$ cat src/rtl/seg_pkg.sv
// Shared types and constants for the 7-segment digit scheduler.
// Imported by the scheduler top and its glyph decoder.
package seg_pkg;

  typedef enum logic [1:0] {
    IDLE,
    DECODE,
    EMIT,
    DONE
  } state_t;

  localparam logic [7:0] SEG_BLANK = 8'h00;
  localparam int         DP_BIT    = 7;

endpackage

$ cat src/rtl/decoder_bin_to_7seg.sv
// Combinational nibble to 7-segment glyph decoder, {g,f,e,d,c,b,a}.
// Values 0xA..0xF map to hex glyphs A b C d E F.
module decoder_bin_to_7seg (
  input  logic [3:0] digit_in,
  output logic [6:0] seg_out
);

  always_comb begin
    seg_out = 7'h00;
    unique case (digit_in)
      4'h0: seg_out = 7'h3F;
      4'h1: seg_out = 7'h06;
      4'h2: seg_out = 7'h5B;
      4'h3: seg_out = 7'h4F;
      4'h4: seg_out = 7'h66;
      4'h5: seg_out = 7'h6D;
      4'h6: seg_out = 7'h7D;
      4'h7: seg_out = 7'h07;
      4'h8: seg_out = 7'h7F;
      4'h9: seg_out = 7'h6F;
      4'hA: seg_out = 7'h77;
      4'hB: seg_out = 7'h7C;
      4'hC: seg_out = 7'h39;
      4'hD: seg_out = 7'h5E;
      4'hE: seg_out = 7'h79;
      4'hF: seg_out = 7'h71;
    endcase
  end

endmodule

$ cat src/rtl/seg_digit_scheduler.sv
// Streams BCD digits MSD first as 7-segment bytes over valid/ready,
// with leading-zero blanking and decimal-point insertion.
module seg_digit_scheduler #(
  parameter int DIGITS        = 6,
  parameter bit BLANK_LEADING = 1'b1
) (
  input  logic                  clk,
  input  logic                  reset_n,
  input  logic                  start_in,
  input  logic [4*DIGITS-1:0]   bcd_in,
  input  logic                  dp_en_in,
  input  logic [2:0]            dp_pos_in,
  output logic                  busy_out,
  output logic                  done_out,
  output logic                  data_valid_out,
  output logic [7:0]            data_out,
  output logic [2:0]            data_index_out,
  input  logic                  data_ready_in
);

  import seg_pkg::*;

  state_t              state_q, state_d;
  logic [4*DIGITS-1:0] cap_q, cap_d;
  logic                dpen_q, dpen_d;
  logic [2:0]          dppos_q, dppos_d;
  logic [2:0]          cnt_q, cnt_d;
  logic                lead_q, lead_d;
  logic                busy_q, busy_d;
  logic                done_q, done_d;
  logic                valid_q, valid_d;
  logic [7:0]          data_q, data_d;
  logic [2:0]          idx_q, idx_d;

  logic [4*DIGITS-1:0] shifted;
  logic [3:0]          nib;
  logic [6:0]          glyph;
  logic                dp_hit;
  logic                protect;
  logic                blank;
  logic [7:0]          seg_byte;

  assign shifted = cap_q >> {cnt_q, 2'b00};
  assign nib     = shifted[3:0];

  decoder_bin_to_7seg u_dec (
    .digit_in (nib),
    .seg_out  (glyph)
  );

  // Zeros at or right of the decimal point are significant.
  assign dp_hit  = dpen_q && (cnt_q == dppos_q);
  assign protect = dpen_q && (cnt_q <= dppos_q);
  assign blank   = lead_q && (nib == 4'd0)
                && (cnt_q != 3'd0) && !protect;

  always_comb begin
    seg_byte         = SEG_BLANK;
    if (!blank)
      seg_byte[6:0]  = glyph;
    seg_byte[DP_BIT] = dp_hit;
  end

  always_comb begin
    state_d = state_q;
    cap_d   = cap_q;
    dpen_d  = dpen_q;
    dppos_d = dppos_q;
    cnt_d   = cnt_q;
    lead_d  = lead_q;
    busy_d  = busy_q;
    done_d  = 1'b0;
    valid_d = valid_q;
    data_d  = data_q;
    idx_d   = idx_q;
    unique case (state_q)
      IDLE: begin
        if (start_in) begin
          cap_d   = bcd_in;
          dpen_d  = dp_en_in;
          dppos_d = dp_pos_in;
          cnt_d   = 3'(DIGITS - 1);
          lead_d  = BLANK_LEADING;
          busy_d  = 1'b1;
          state_d = DECODE;
        end
      end
      DECODE: begin
        data_d  = seg_byte;
        idx_d   = cnt_q;
        valid_d = 1'b1;
        if (!blank)
          lead_d = 1'b0;
        state_d = EMIT;
      end
      EMIT: begin
        if (data_ready_in) begin
          valid_d = 1'b0;
          if (cnt_q == 3'd0) begin
            done_d  = 1'b1;
            state_d = DONE;
          end else begin
            cnt_d   = cnt_q - 3'd1;
            state_d = DECODE;
          end
        end
      end
      DONE: begin
        busy_d  = 1'b0;
        state_d = IDLE;
      end
    endcase
  end

  always_ff @(posedge clk or negedge reset_n) begin
    if (!reset_n) begin
      state_q <= IDLE;
      cap_q   <= '0;
      dpen_q  <= 1'b0;
      dppos_q <= 3'd0;
      cnt_q   <= 3'd0;
      lead_q  <= 1'b0;
      busy_q  <= 1'b0;
      done_q  <= 1'b0;
      valid_q <= 1'b0;
      data_q  <= SEG_BLANK;
      idx_q   <= 3'd0;
    end else begin
      state_q <= state_d;
      cap_q   <= cap_d;
      dpen_q  <= dpen_d;
      dppos_q <= dppos_d;
      cnt_q   <= cnt_d;
      lead_q  <= lead_d;
      busy_q  <= busy_d;
      done_q  <= done_d;
      valid_q <= valid_d;
      data_q  <= data_d;
      idx_q   <= idx_d;
    end
  end

  assign busy_out       = busy_q;
  assign done_out       = done_q;
  assign data_valid_out = valid_q;
  assign data_out       = data_q;
  assign data_index_out = idx_q;

endmodule

$ cat config.mk
export PLATFORM = asap7
export DESIGN_NAME = seg_digit_scheduler
export DESIGN_NICKNAME = d
export VERILOG_FILES = /design/src/rtl/seg_pkg.sv /design/src/rtl/decoder_bin_to_7seg.sv /design/src/rtl/seg_digit_scheduler.sv
export SDC_FILE = /design/constraint.sdc
export NUM_CORES = 1
export LEC_CHECK = 0
export BUFFER_PORTS_ARGS = -buffer_cell BUFx2_ASAP7_75t_R
export CORE_ASPECT_RATIO = 1.1
export CORE_MARGIN = 3
export CORE_UTILIZATION = 41
export CORNER = TC
export DETAILED_ROUTE_END_ITERATION = 7
export HOLD_SLACK_MARGIN = 12.0
export PLACE_DENSITY_LB_ADDON = 0.15
export SETUP_SLACK_MARGIN = 2.0
export SYNTH_ARGS = -nofsm -noshare
export SYNTH_HDL_FRONTEND = slang
export SYNTH_SLANG_ARGS = --single-unit
$ cat constraint.sdc
# times in ps, capacitances in fF
create_clock -name clk -period 420 [get_ports clk]
set_input_delay 105 -clock clk [delete_from_list [all_inputs] [get_ports clk]]
set_output_delay 105 -clock clk [all_outputs]
set_load 2 [all_outputs]
Word level (Yosys, flattened, before mapping)
Memories as Yosys holds them, arrays and structs flattened.
Index checks and enable logic that the tools add are counted.
{"block": "totals", "mem_bits_ro": 112, "elab_cells": 61, "input_bits": 32, "latch_bits": 0, "ramBits": 0, "n_memories": 1, "ff_bits": 48, "out_inout_bits": 14}
{"memory": "(no name shown)", "words": 16, "word_bits": 7, "read_ports": 1, "rd_clocked_by_memory_dff": 0, "wr": 0, "line_no": "decoder_bin_to_7seg.sv:10", "source": "unique case (digit_in)"}
{"block": "op_classes", "reduce_logical": 20, "n_shift": 1, "n_mul": 0, "n_eq_ne": 8, "div_mod_pow": 0, "order_cmp": 1, "n_addsub": 1, "bitwise_logic": 0, "n_mux": 18}
{"cell": "24-bit by 5-bit >> shifter with 4-bit output", "count": 1}
{"cell": "3-bit 2-to-1 mux", "count": 3}
{"cell": "2-bit inequality test (second input constant)", "count": 4}
{"cell": "2-bit case mux with 4 select lines", "count": 1}
{"cell": "2-bit AND reduction", "count": 4}
{"cell": "2-bit nonzero test", "count": 4}
{"cell": "7-bit 2-to-1 mux", "count": 1}
{"cell": "1-bit 2-to-1 mux", "count": 6}
{"cell": "2-bit 2-to-1 mux", "count": 3}
{"cell": "1-bit case mux with 2 select lines", "count": 3}
{"cell": "3-bit case mux with 2 select lines", "count": 1}
{"cell": "1-bit logical AND", "count": 5}
{"cell": "2-bit == test (second input constant)", "count": 2}
{"cell": "4-bit zero test", "count": 1}
{"cell": "4-bit AND reduction", "count": 1}
{"cell": "3-bit == test", "count": 1}
{"cell": "3-bit less-or-equal comparator", "count": 1}
{"cell": "3-bit zero test", "count": 1}
{"cell": "3-bit AND reduction", "count": 1}
{"cell": "3-bit nonzero test", "count": 1}
{"cell": "3-bit by 1-bit subtractor with 3-bit output (second input constant)", "count": 1}
{"cell": "2-bit by 1-bit == test with 1-bit output (second input constant)", "count": 1}
{"cell": "2-bit zero test", "count": 1}
{"cell": "1-bit zero test", "count": 1}

Longest topological paths before layout
Gate-level depths: netlist (run 1).
{"block": "logic_depth", "depth_word": 7, "depth_mapped": 8, "depth_no_buf": 6}

Cells and area by module
Synthesis (run 1) repeated with hierarchy kept, for this count alone.
{"block": "unflattened", "hier_cells": 270, "area_unflattened_um2": 39.133}
{"module": "seg_digit_scheduler", "n_inst": 1, "seq_area_each_um2": 18.196, "area_each_um2": 35.634, "cells_per_inst": 236}
{"module": "decoder_bin_to_7seg", "n_inst": 1, "seq_area_each_um2": 0.000, "area_each_um2": 3.499, "cells_per_inst": 34}

Worst setup path before layout (run 1)
OpenSTA, ideal clock, no wires.
{"block": "synth_path", "path_type": "reg2reg", "startpoint": "register cnt_q[1]", "endpoint": "register data_q[0] (netlist: data_out[0])", "n_path_buf": 0, "required_time_ps": 399.9, "stages_incl_launch_ff": 7, "setup_time_ps": 20.1, "period_less_slack_ps": 315.6, "arrival_time_ps": 295.5, "slack_ps": 104.4, "path_cell_list": "DFFASRHQNx1 INVx1 AND2x2 AOI221x1 OA211x2 AOI21x1 OA211x2"}
{"block": "synth_via", "elab_chain_len": 6, "word_cells_on_any_way": 11, "classes_between": "1 x order compare; 1 x shift; 1 x mux; 7 x reduce/logical; 1 x memory"}
{"element": "from (decl)", "line_no": "seg_digit_scheduler.sv:27", "source": "logic [2:0] cnt_q, cnt_d;"}
{"element": "from (signal assigned)", "line_no": "seg_digit_scheduler.sv:133", "source": "cnt_q <= cnt_d;"}
{"element": "branches (longest 5 deep; another with memory read 16 x 7 bit)"}
{"element": "7-bit 2-to-1 mux (*)", "line_no": "seg_digit_scheduler.sv:59", "source": "if (!blank)"}
{"element": "to (signal assigned)", "line_no": "seg_digit_scheduler.sv:138", "source": "data_q <= data_d;"}
{"element": "to (decl)", "line_no": "seg_digit_scheduler.sv:32", "source": "logic [7:0] data_q, data_d;"}
Mark *: on every way between the ends.
A chain may end at the register's enable or synchronous reset.

Final worst setup path (run 1)
Same ends and word-level chain as after synthesis.

==> out/results.tsv, run 1 <==
metric	value	unit
postPlaceCellArea	44.4	µm²
postCtsSetupBuffers	0	
routed_wl	739	µm
ff_latch_area	18.2	µm²
post_drt_wl_per_cell	1.73	µm
setup_viol	0	
path_clk_slew	47	ps
worstMarginPinSlew	210	ps
coreArea	89.2	µm²
final_cell_mix	BUFx2 (50), DFFASRHQNx1 (48), TIEHIx1 (48)	
period_needed	347	ps
overflow	0	
run_status	finished, final reports clean	
timing.fmax	2890	MHz
die_area	245	µm²
io_buffers	45	
critPathMaxFanout	8	
final_area	45.2	µm²
crit_path_end_kind	flop	
rows	36	
tns	0	ps
max-vdd-ir-drop	3850	µV
grt_start_max_net_pins	49	
required	462	ps
cts_resized	0	
first_global_vias	2318	
finalHoldViolations	0	
start_kind	flop	
place_ws	81.1	ps
hpwl	587	µm
layout_commonest_cell	BUFx2	
insertion_delay	58	ps
relSlewSlack	34.4	%
cts.sinks	48	
synthCells	265	
die_w	15.2	µm
hold_buffers	0	
powerDensity	16900	nW/µm²
p_leak	28.4	nW
fin_worst_skew	6.46	ps
path_class	reg2reg	
dp.cells	419	
dr.first_iter.drc_count	64	
root_buffer	BUFx2	
n_fill_cell	513	
reg2reg_slack	73	ps
maxCapViolations	0	
ys_async_sr_fraction	100	%
hp-class	in2reg	
antennaDiodeCount	0	
synth_cell_types	30	
cts_tree	built	
finalNetCount	386	
finalMaxSlewViolations	0	
avgSynthCellArea	0.144	µm²
die_y	16.1	µm
yosys_warnings	1	
postRouteAntennaNets	0	
cts_made_buffers	5	
post-route-period-util	82.5	%
drc_errors	0	
routed_via_density	5.83	
gr-usage-all-layers	3.68	%
wl_m4	90	µm
critPathArrivalTime	388	ps
syn_area	38.2	µm²
ys_ff_latch	48	
areaGrowthSynthToFinish	18.1	%
seq_area_frac_synth	47.6	%
drive_above_1_share	29.3	%
io_pins	46	
grt_pass1_wl	1.18	mm
vias	2491	
rsz0062_at_grt	false	
initial_core_util	42.9	%
clk_path_buf_depth	2	
wl_m3	293	µm
wirelength_m2	298	µm
gp_congestion	0.559	
dominantRegCellSynth	DFFASRHQNx1	
firstDrtPassIters	2	
total_power	0.764	mW
timing.final.ws_setup	73.4	ps
instances_no_fill	427	
multi_input_area	17.0	µm²
cts-htree-levels	2	
==> stage by stage <==
stage	util, %	hold WS (ps)
after floorplan	-	56.9
after global placement	49.8	61.2
after CTS	50.6	55.8
after global routing	50.6	53.1
after detailed placement	49.8	60.0
final	50.6	57.1
==> synthesized netlist by cell type (7+ instances only) <==
cell type | count | area share [%]
BUFx2 | 7 | 1.3
AND2x2 | 23 | 5.3
OR3x1 | 8 | 1.8
AO21x1 | 44 | 10
DFFASRHQNx1 | 48 | 48
NOR2x1 | 21 | 4.8
OA21x2 | 8 | 2.1
NAND2x1 | 14 | 3.2
INVx1 | 34 | 3.9
OA211x2 | 7 | 2.1
==> path summary, 6_finish.rpt <==
kind                            from     endpoint  cells after the start
max                         cnt_q[1]  data_out[0]                      6
min                        bcd_in[2]     cap_q[2]                      2
max reg2reg                 cnt_q[1]  data_out[0]                      6
min reg2reg                   lead_q       lead_q                      1
max in group asynchronous    reset_n    cap_q[12]                      1
min in group asynchronous    reset_n  data_out[1]                      1
==> state kept, by name, summed over array words and instances, names as in the netlist <==
signal / count
dppos_q: 3
cnt_q: 3
data_index_out: 3
data_valid_out: 1
data_out: 8
busy_out: 1
lead_q: 1
state_q: 2
done_out: 1
dpen_q: 1
cap_q: 24
==> cell families after synthesis <==
kind of cell             count (synthesis)  synth area share [%]
flip-flops                              48                  47.6
AND/OR/NAND/NOR                         80                  19.0
XOR/XNOR                                 3                  1.26
adder cells (fa/ha/maj)                  2                 0.686
AO/OA/AOI/OAI                           83                  23.4
buffers and inverters                   48                  7.97
other                                    1                 0.114
==> final cells by class <==
class | count | share of cell area [%]
timing repair buffer | 48 | 7.84
clock buffer | 6 | 1.26
sequential | 48 | 40.3
tap | 72 | 4.65
tie | 48 | 4.65
multi-input combinational | 168 | 37.5
clock inverter | 2 | 0.355
inverter | 35 | 3.42
==> metal layers <==
layer | vias to the layer above | part of all wire, % | global-route usage (%)
M7 | - | 0 | 0
M6 | 0 | 0 | 0
M5 | 0 | 7.7 | 2.00
M4 | 25 | 12 | 2.49
M3 | 101 | 40 | 5.99
M2 | 1338 | 40 | 7.84
M1 | 1027 | - | -
==> report_power, final <==
| part | leakage, nW | total [mW] | internal, mW | switching, mW |
|---|---|---|---|---|
| clock network | 0.827 | 0.0692 | 0.0244 | 0.0448 |
| registers | 8.37 | 0.269 | 0.224 | 0.0447 |
| logic | 19.2 | 0.426 | 0.206 | 0.220 |
==> worst max-delay path, cell delays in order (launching register included) <==
cell and delay, ps:
DFFASRHQNx1 90, INVx1 30, AND2x2 37, AOI221x1 48, OA211x2 62, AOI21x1 27
OA211x2 36
No activity file was read; power rests on OpenSTA's default activity.
==> run 2: changes to the inputs <==
==> constraint.sdc (replaced) <==
# times in ps, capacitances in fF
create_clock -name clk -period 300 [get_ports clk]
set_input_delay 75 -clock clk [delete_from_list [all_inputs] [get_ports clk]]
set_output_delay 75 -clock clk [all_outputs]
set_load 2 [all_outputs]
==> run 2 against run 1 <==
- the run now ends with negative setup slack unresolved
- critical path depth rose by 1
- cell area increased by 4.7%
- clock-buffer cell count is the same
- flip-flop and latch count did not move
- critical endpoint unchanged
- largest power group unchanged
- highest routed layer unchanged
==> out/results.tsv, run 2 (synthesis gave the netlist of run 1 again) <==
metric	value	unit	change
run_status	finished, violations left		
failed_checks	negative setup slack		
layout_commonest_cell	BUFx2		
hold_buffers	0		unchanged
final_cell_mix	BUFx2 (50), DFFASRHQNx1 (48), TIEHIx1 (48)		
final_core_util	53.0	%	+2.4 points
gp_congestion	0.542		-3.1%
areaGrowthSynthToFinish	23.6	%	
finalNetCount	405		+4.9%
grt_start_max_net_pins	40		-18%
crit_path_end_kind	flop		
vias	2602		+4.5%
drive_above_1_share	34.0	%	+4.7 points
hp-class	in2async		
drc_errors	0		unchanged
rr_endpoint	data_out[0]		
timing.final.ws_setup	-8.80	ps	-82.2 ps
dp.cells	438		+4.5%
start_kind	flop		
relSlewSlack	66.0	%	+32 points
io_buffers	45		unchanged
post-route-period-util	103	%	+20 points
io_pins	46		unchanged
postRouteAntennaNets	0		unchanged
regMostFlops	cap_q		
cts_made_buffers	5		unchanged
tns	-18.6	ps	-18.6 ps
powerDensity	24300	nW/µm²	+44%
coreArea	89.2	µm²	unchanged
critPathSlowestCell	DFFASRHQNx1		
p_leak	31.8	nW	+12%
cp_common_cell	OA211x2		
rsz0062_at_grt	true		
maxCapViolations	0		unchanged
path_class	reg2reg		
holdWs	23.9	ps	-33.2 ps
die_w	15.2	µm	unchanged
fin_worst_skew	5.51	ps	-0.954 ps
insertion_delay	57	ps	about the same
dr.first_iter.drc_count	76		+19%
period_needed	309	ps	-37.8 ps
routed_wl	779	µm	+5.4%
setup_viol	5		+5
clk_path_buf_depth	2		unchanged
die_area	245	µm²	unchanged
max_stage_delay	67	ps	-23 ps
routed_via_density	5.83		about the same
overflow	0		unchanged
required	355	ps	-107 ps
gr-usage-all-layers	3.86	%	+0.19 points
antennaDiodeCount	0		unchanged
finalMaxSlewViolations	0		unchanged
rr_worst_depth	7		+1
firstDrtPassIters	4		+2
path_cells	BUFx10, NAND2x1, OA211x2, AO221x1, OR4x1, AO21x1, OA211x2		
critPathMaxFanout	29		+21
cts-htree-levels	2		unchanged
hpwl	631	µm	+7.5%
path_clk_slew	44	ps	-3 ps
critPathArrivalTime	364	ps	-25 ps
worstMarginPinSlew	109	ps	-101 ps
timing.fmax	3240	MHz	+12%
n_fill_cell	539		+5.1%
finalHoldViolations	0		unchanged
place_ws	-4.63	ps	-85.7 ps
root_buffer	BUFx2		
rows	36		unchanged
reg2reg_slack	-9	ps	-82 ps
post_drt_wl_per_cell	1.75	µm	+0.92%
max-vdd-ir-drop	6020	µV	+56%
initial_core_util	42.9	%	unchanged
cts.sinks	48		unchanged
grt_pass1_wl	1.24	mm	+5.2%
first_global_vias	2550		+10%
cts_tree	built		
instances_no_fill	446		+4.4%
regToRegStartpoint	cnt_q[0]		
die_y	16.1	µm	unchanged
largest_reg_flops	24		unchanged
## run 2: cell types whose count changed in the layout (fill, tap and decap cells not counted), sizes merged
cell and delta:
BUF +19
## run 2: layout make-up
class | instances | area (µm²) | area share (%)
Sequential cell | 48 | 18.2 | 38.5
Multi-Input combinational cell | 168 | 17.1 | 36.2
Timing Repair Buffer | 67 | 5.50 | 11.6
Tap cell | 72 | 2.10 | 4.44
Tie cell | 48 | 2.10 | 4.44
Inverter | 35 | 1.56 | 3.30
Clock buffer | 6 | 0.569 | 1.20
Clock inverter | 2 | 0.160 | 0.339
## run 2: power breakdown
part	internal [mW]	switching, mW	leakage, nW	total, mW
clock network	0.0341	0.0620	0.827	0.0961
registers	0.313	0.0525	8.37	0.366
logic	0.351	0.338	22.6	0.689
## run 2: stage by stage
stage | cell area [µm²] | power, mW
6_report | 47.3 | 1.15
5_1_grt | 47.3 | 1.20
4_1_cts | 47.3 | 1.16
3_5_place_dp | 46.5 | 1.06
3_3_place_gp | 46.5 | 1.06
2_1_floorplan | 40.4 | 0.933
## run 2: worst max-delay path, delay by kind of cell (launching register included)
| kind | cells | cell delay, ps |
|---|---|---|
| AO/OA/AOI/OAI | 4 | 145 |
| flip-flops | 1 | 67 |
| AND/OR/NAND/NOR | 2 | 55 |
| buffers and inverters | 1 | 34 |
## run 2: repair_timing
item	4_1_cts	5_1_grt
resized for setup	2	0
pin swaps	2	0
setup buffers	0	0
setup endpoints to repair	7	7
## run 2: worst max-delay path by stage
stage                         from  slack [ps]     endpoint  cells past startpoint
after floorplan           cnt_q[0]         -12  data_out[0]                      7
after global placement    cnt_q[0]        -0.2  data_out[0]                      7
after detailed placement  cnt_q[0]          -5  data_out[0]                      7
after CTS                 cnt_q[0]          -6  data_out[0]                      7
after global routing      cnt_q[0]         -15  data_out[1]                      7
final                     cnt_q[0]          -9  data_out[0]                      7
## run 2: per-layer routing
metal / up-vias / GRT usage, % / wire length (µm)
M2: 1409 / 8.10 / 304
M7: - / 0 / 0
M1: 1065 / - / -
M6: 0 / 0 / 0
M4: 24 / 2.40 / 87
M3: 104 / 6.95 / 342
M5: 0 / 1.62 / 44
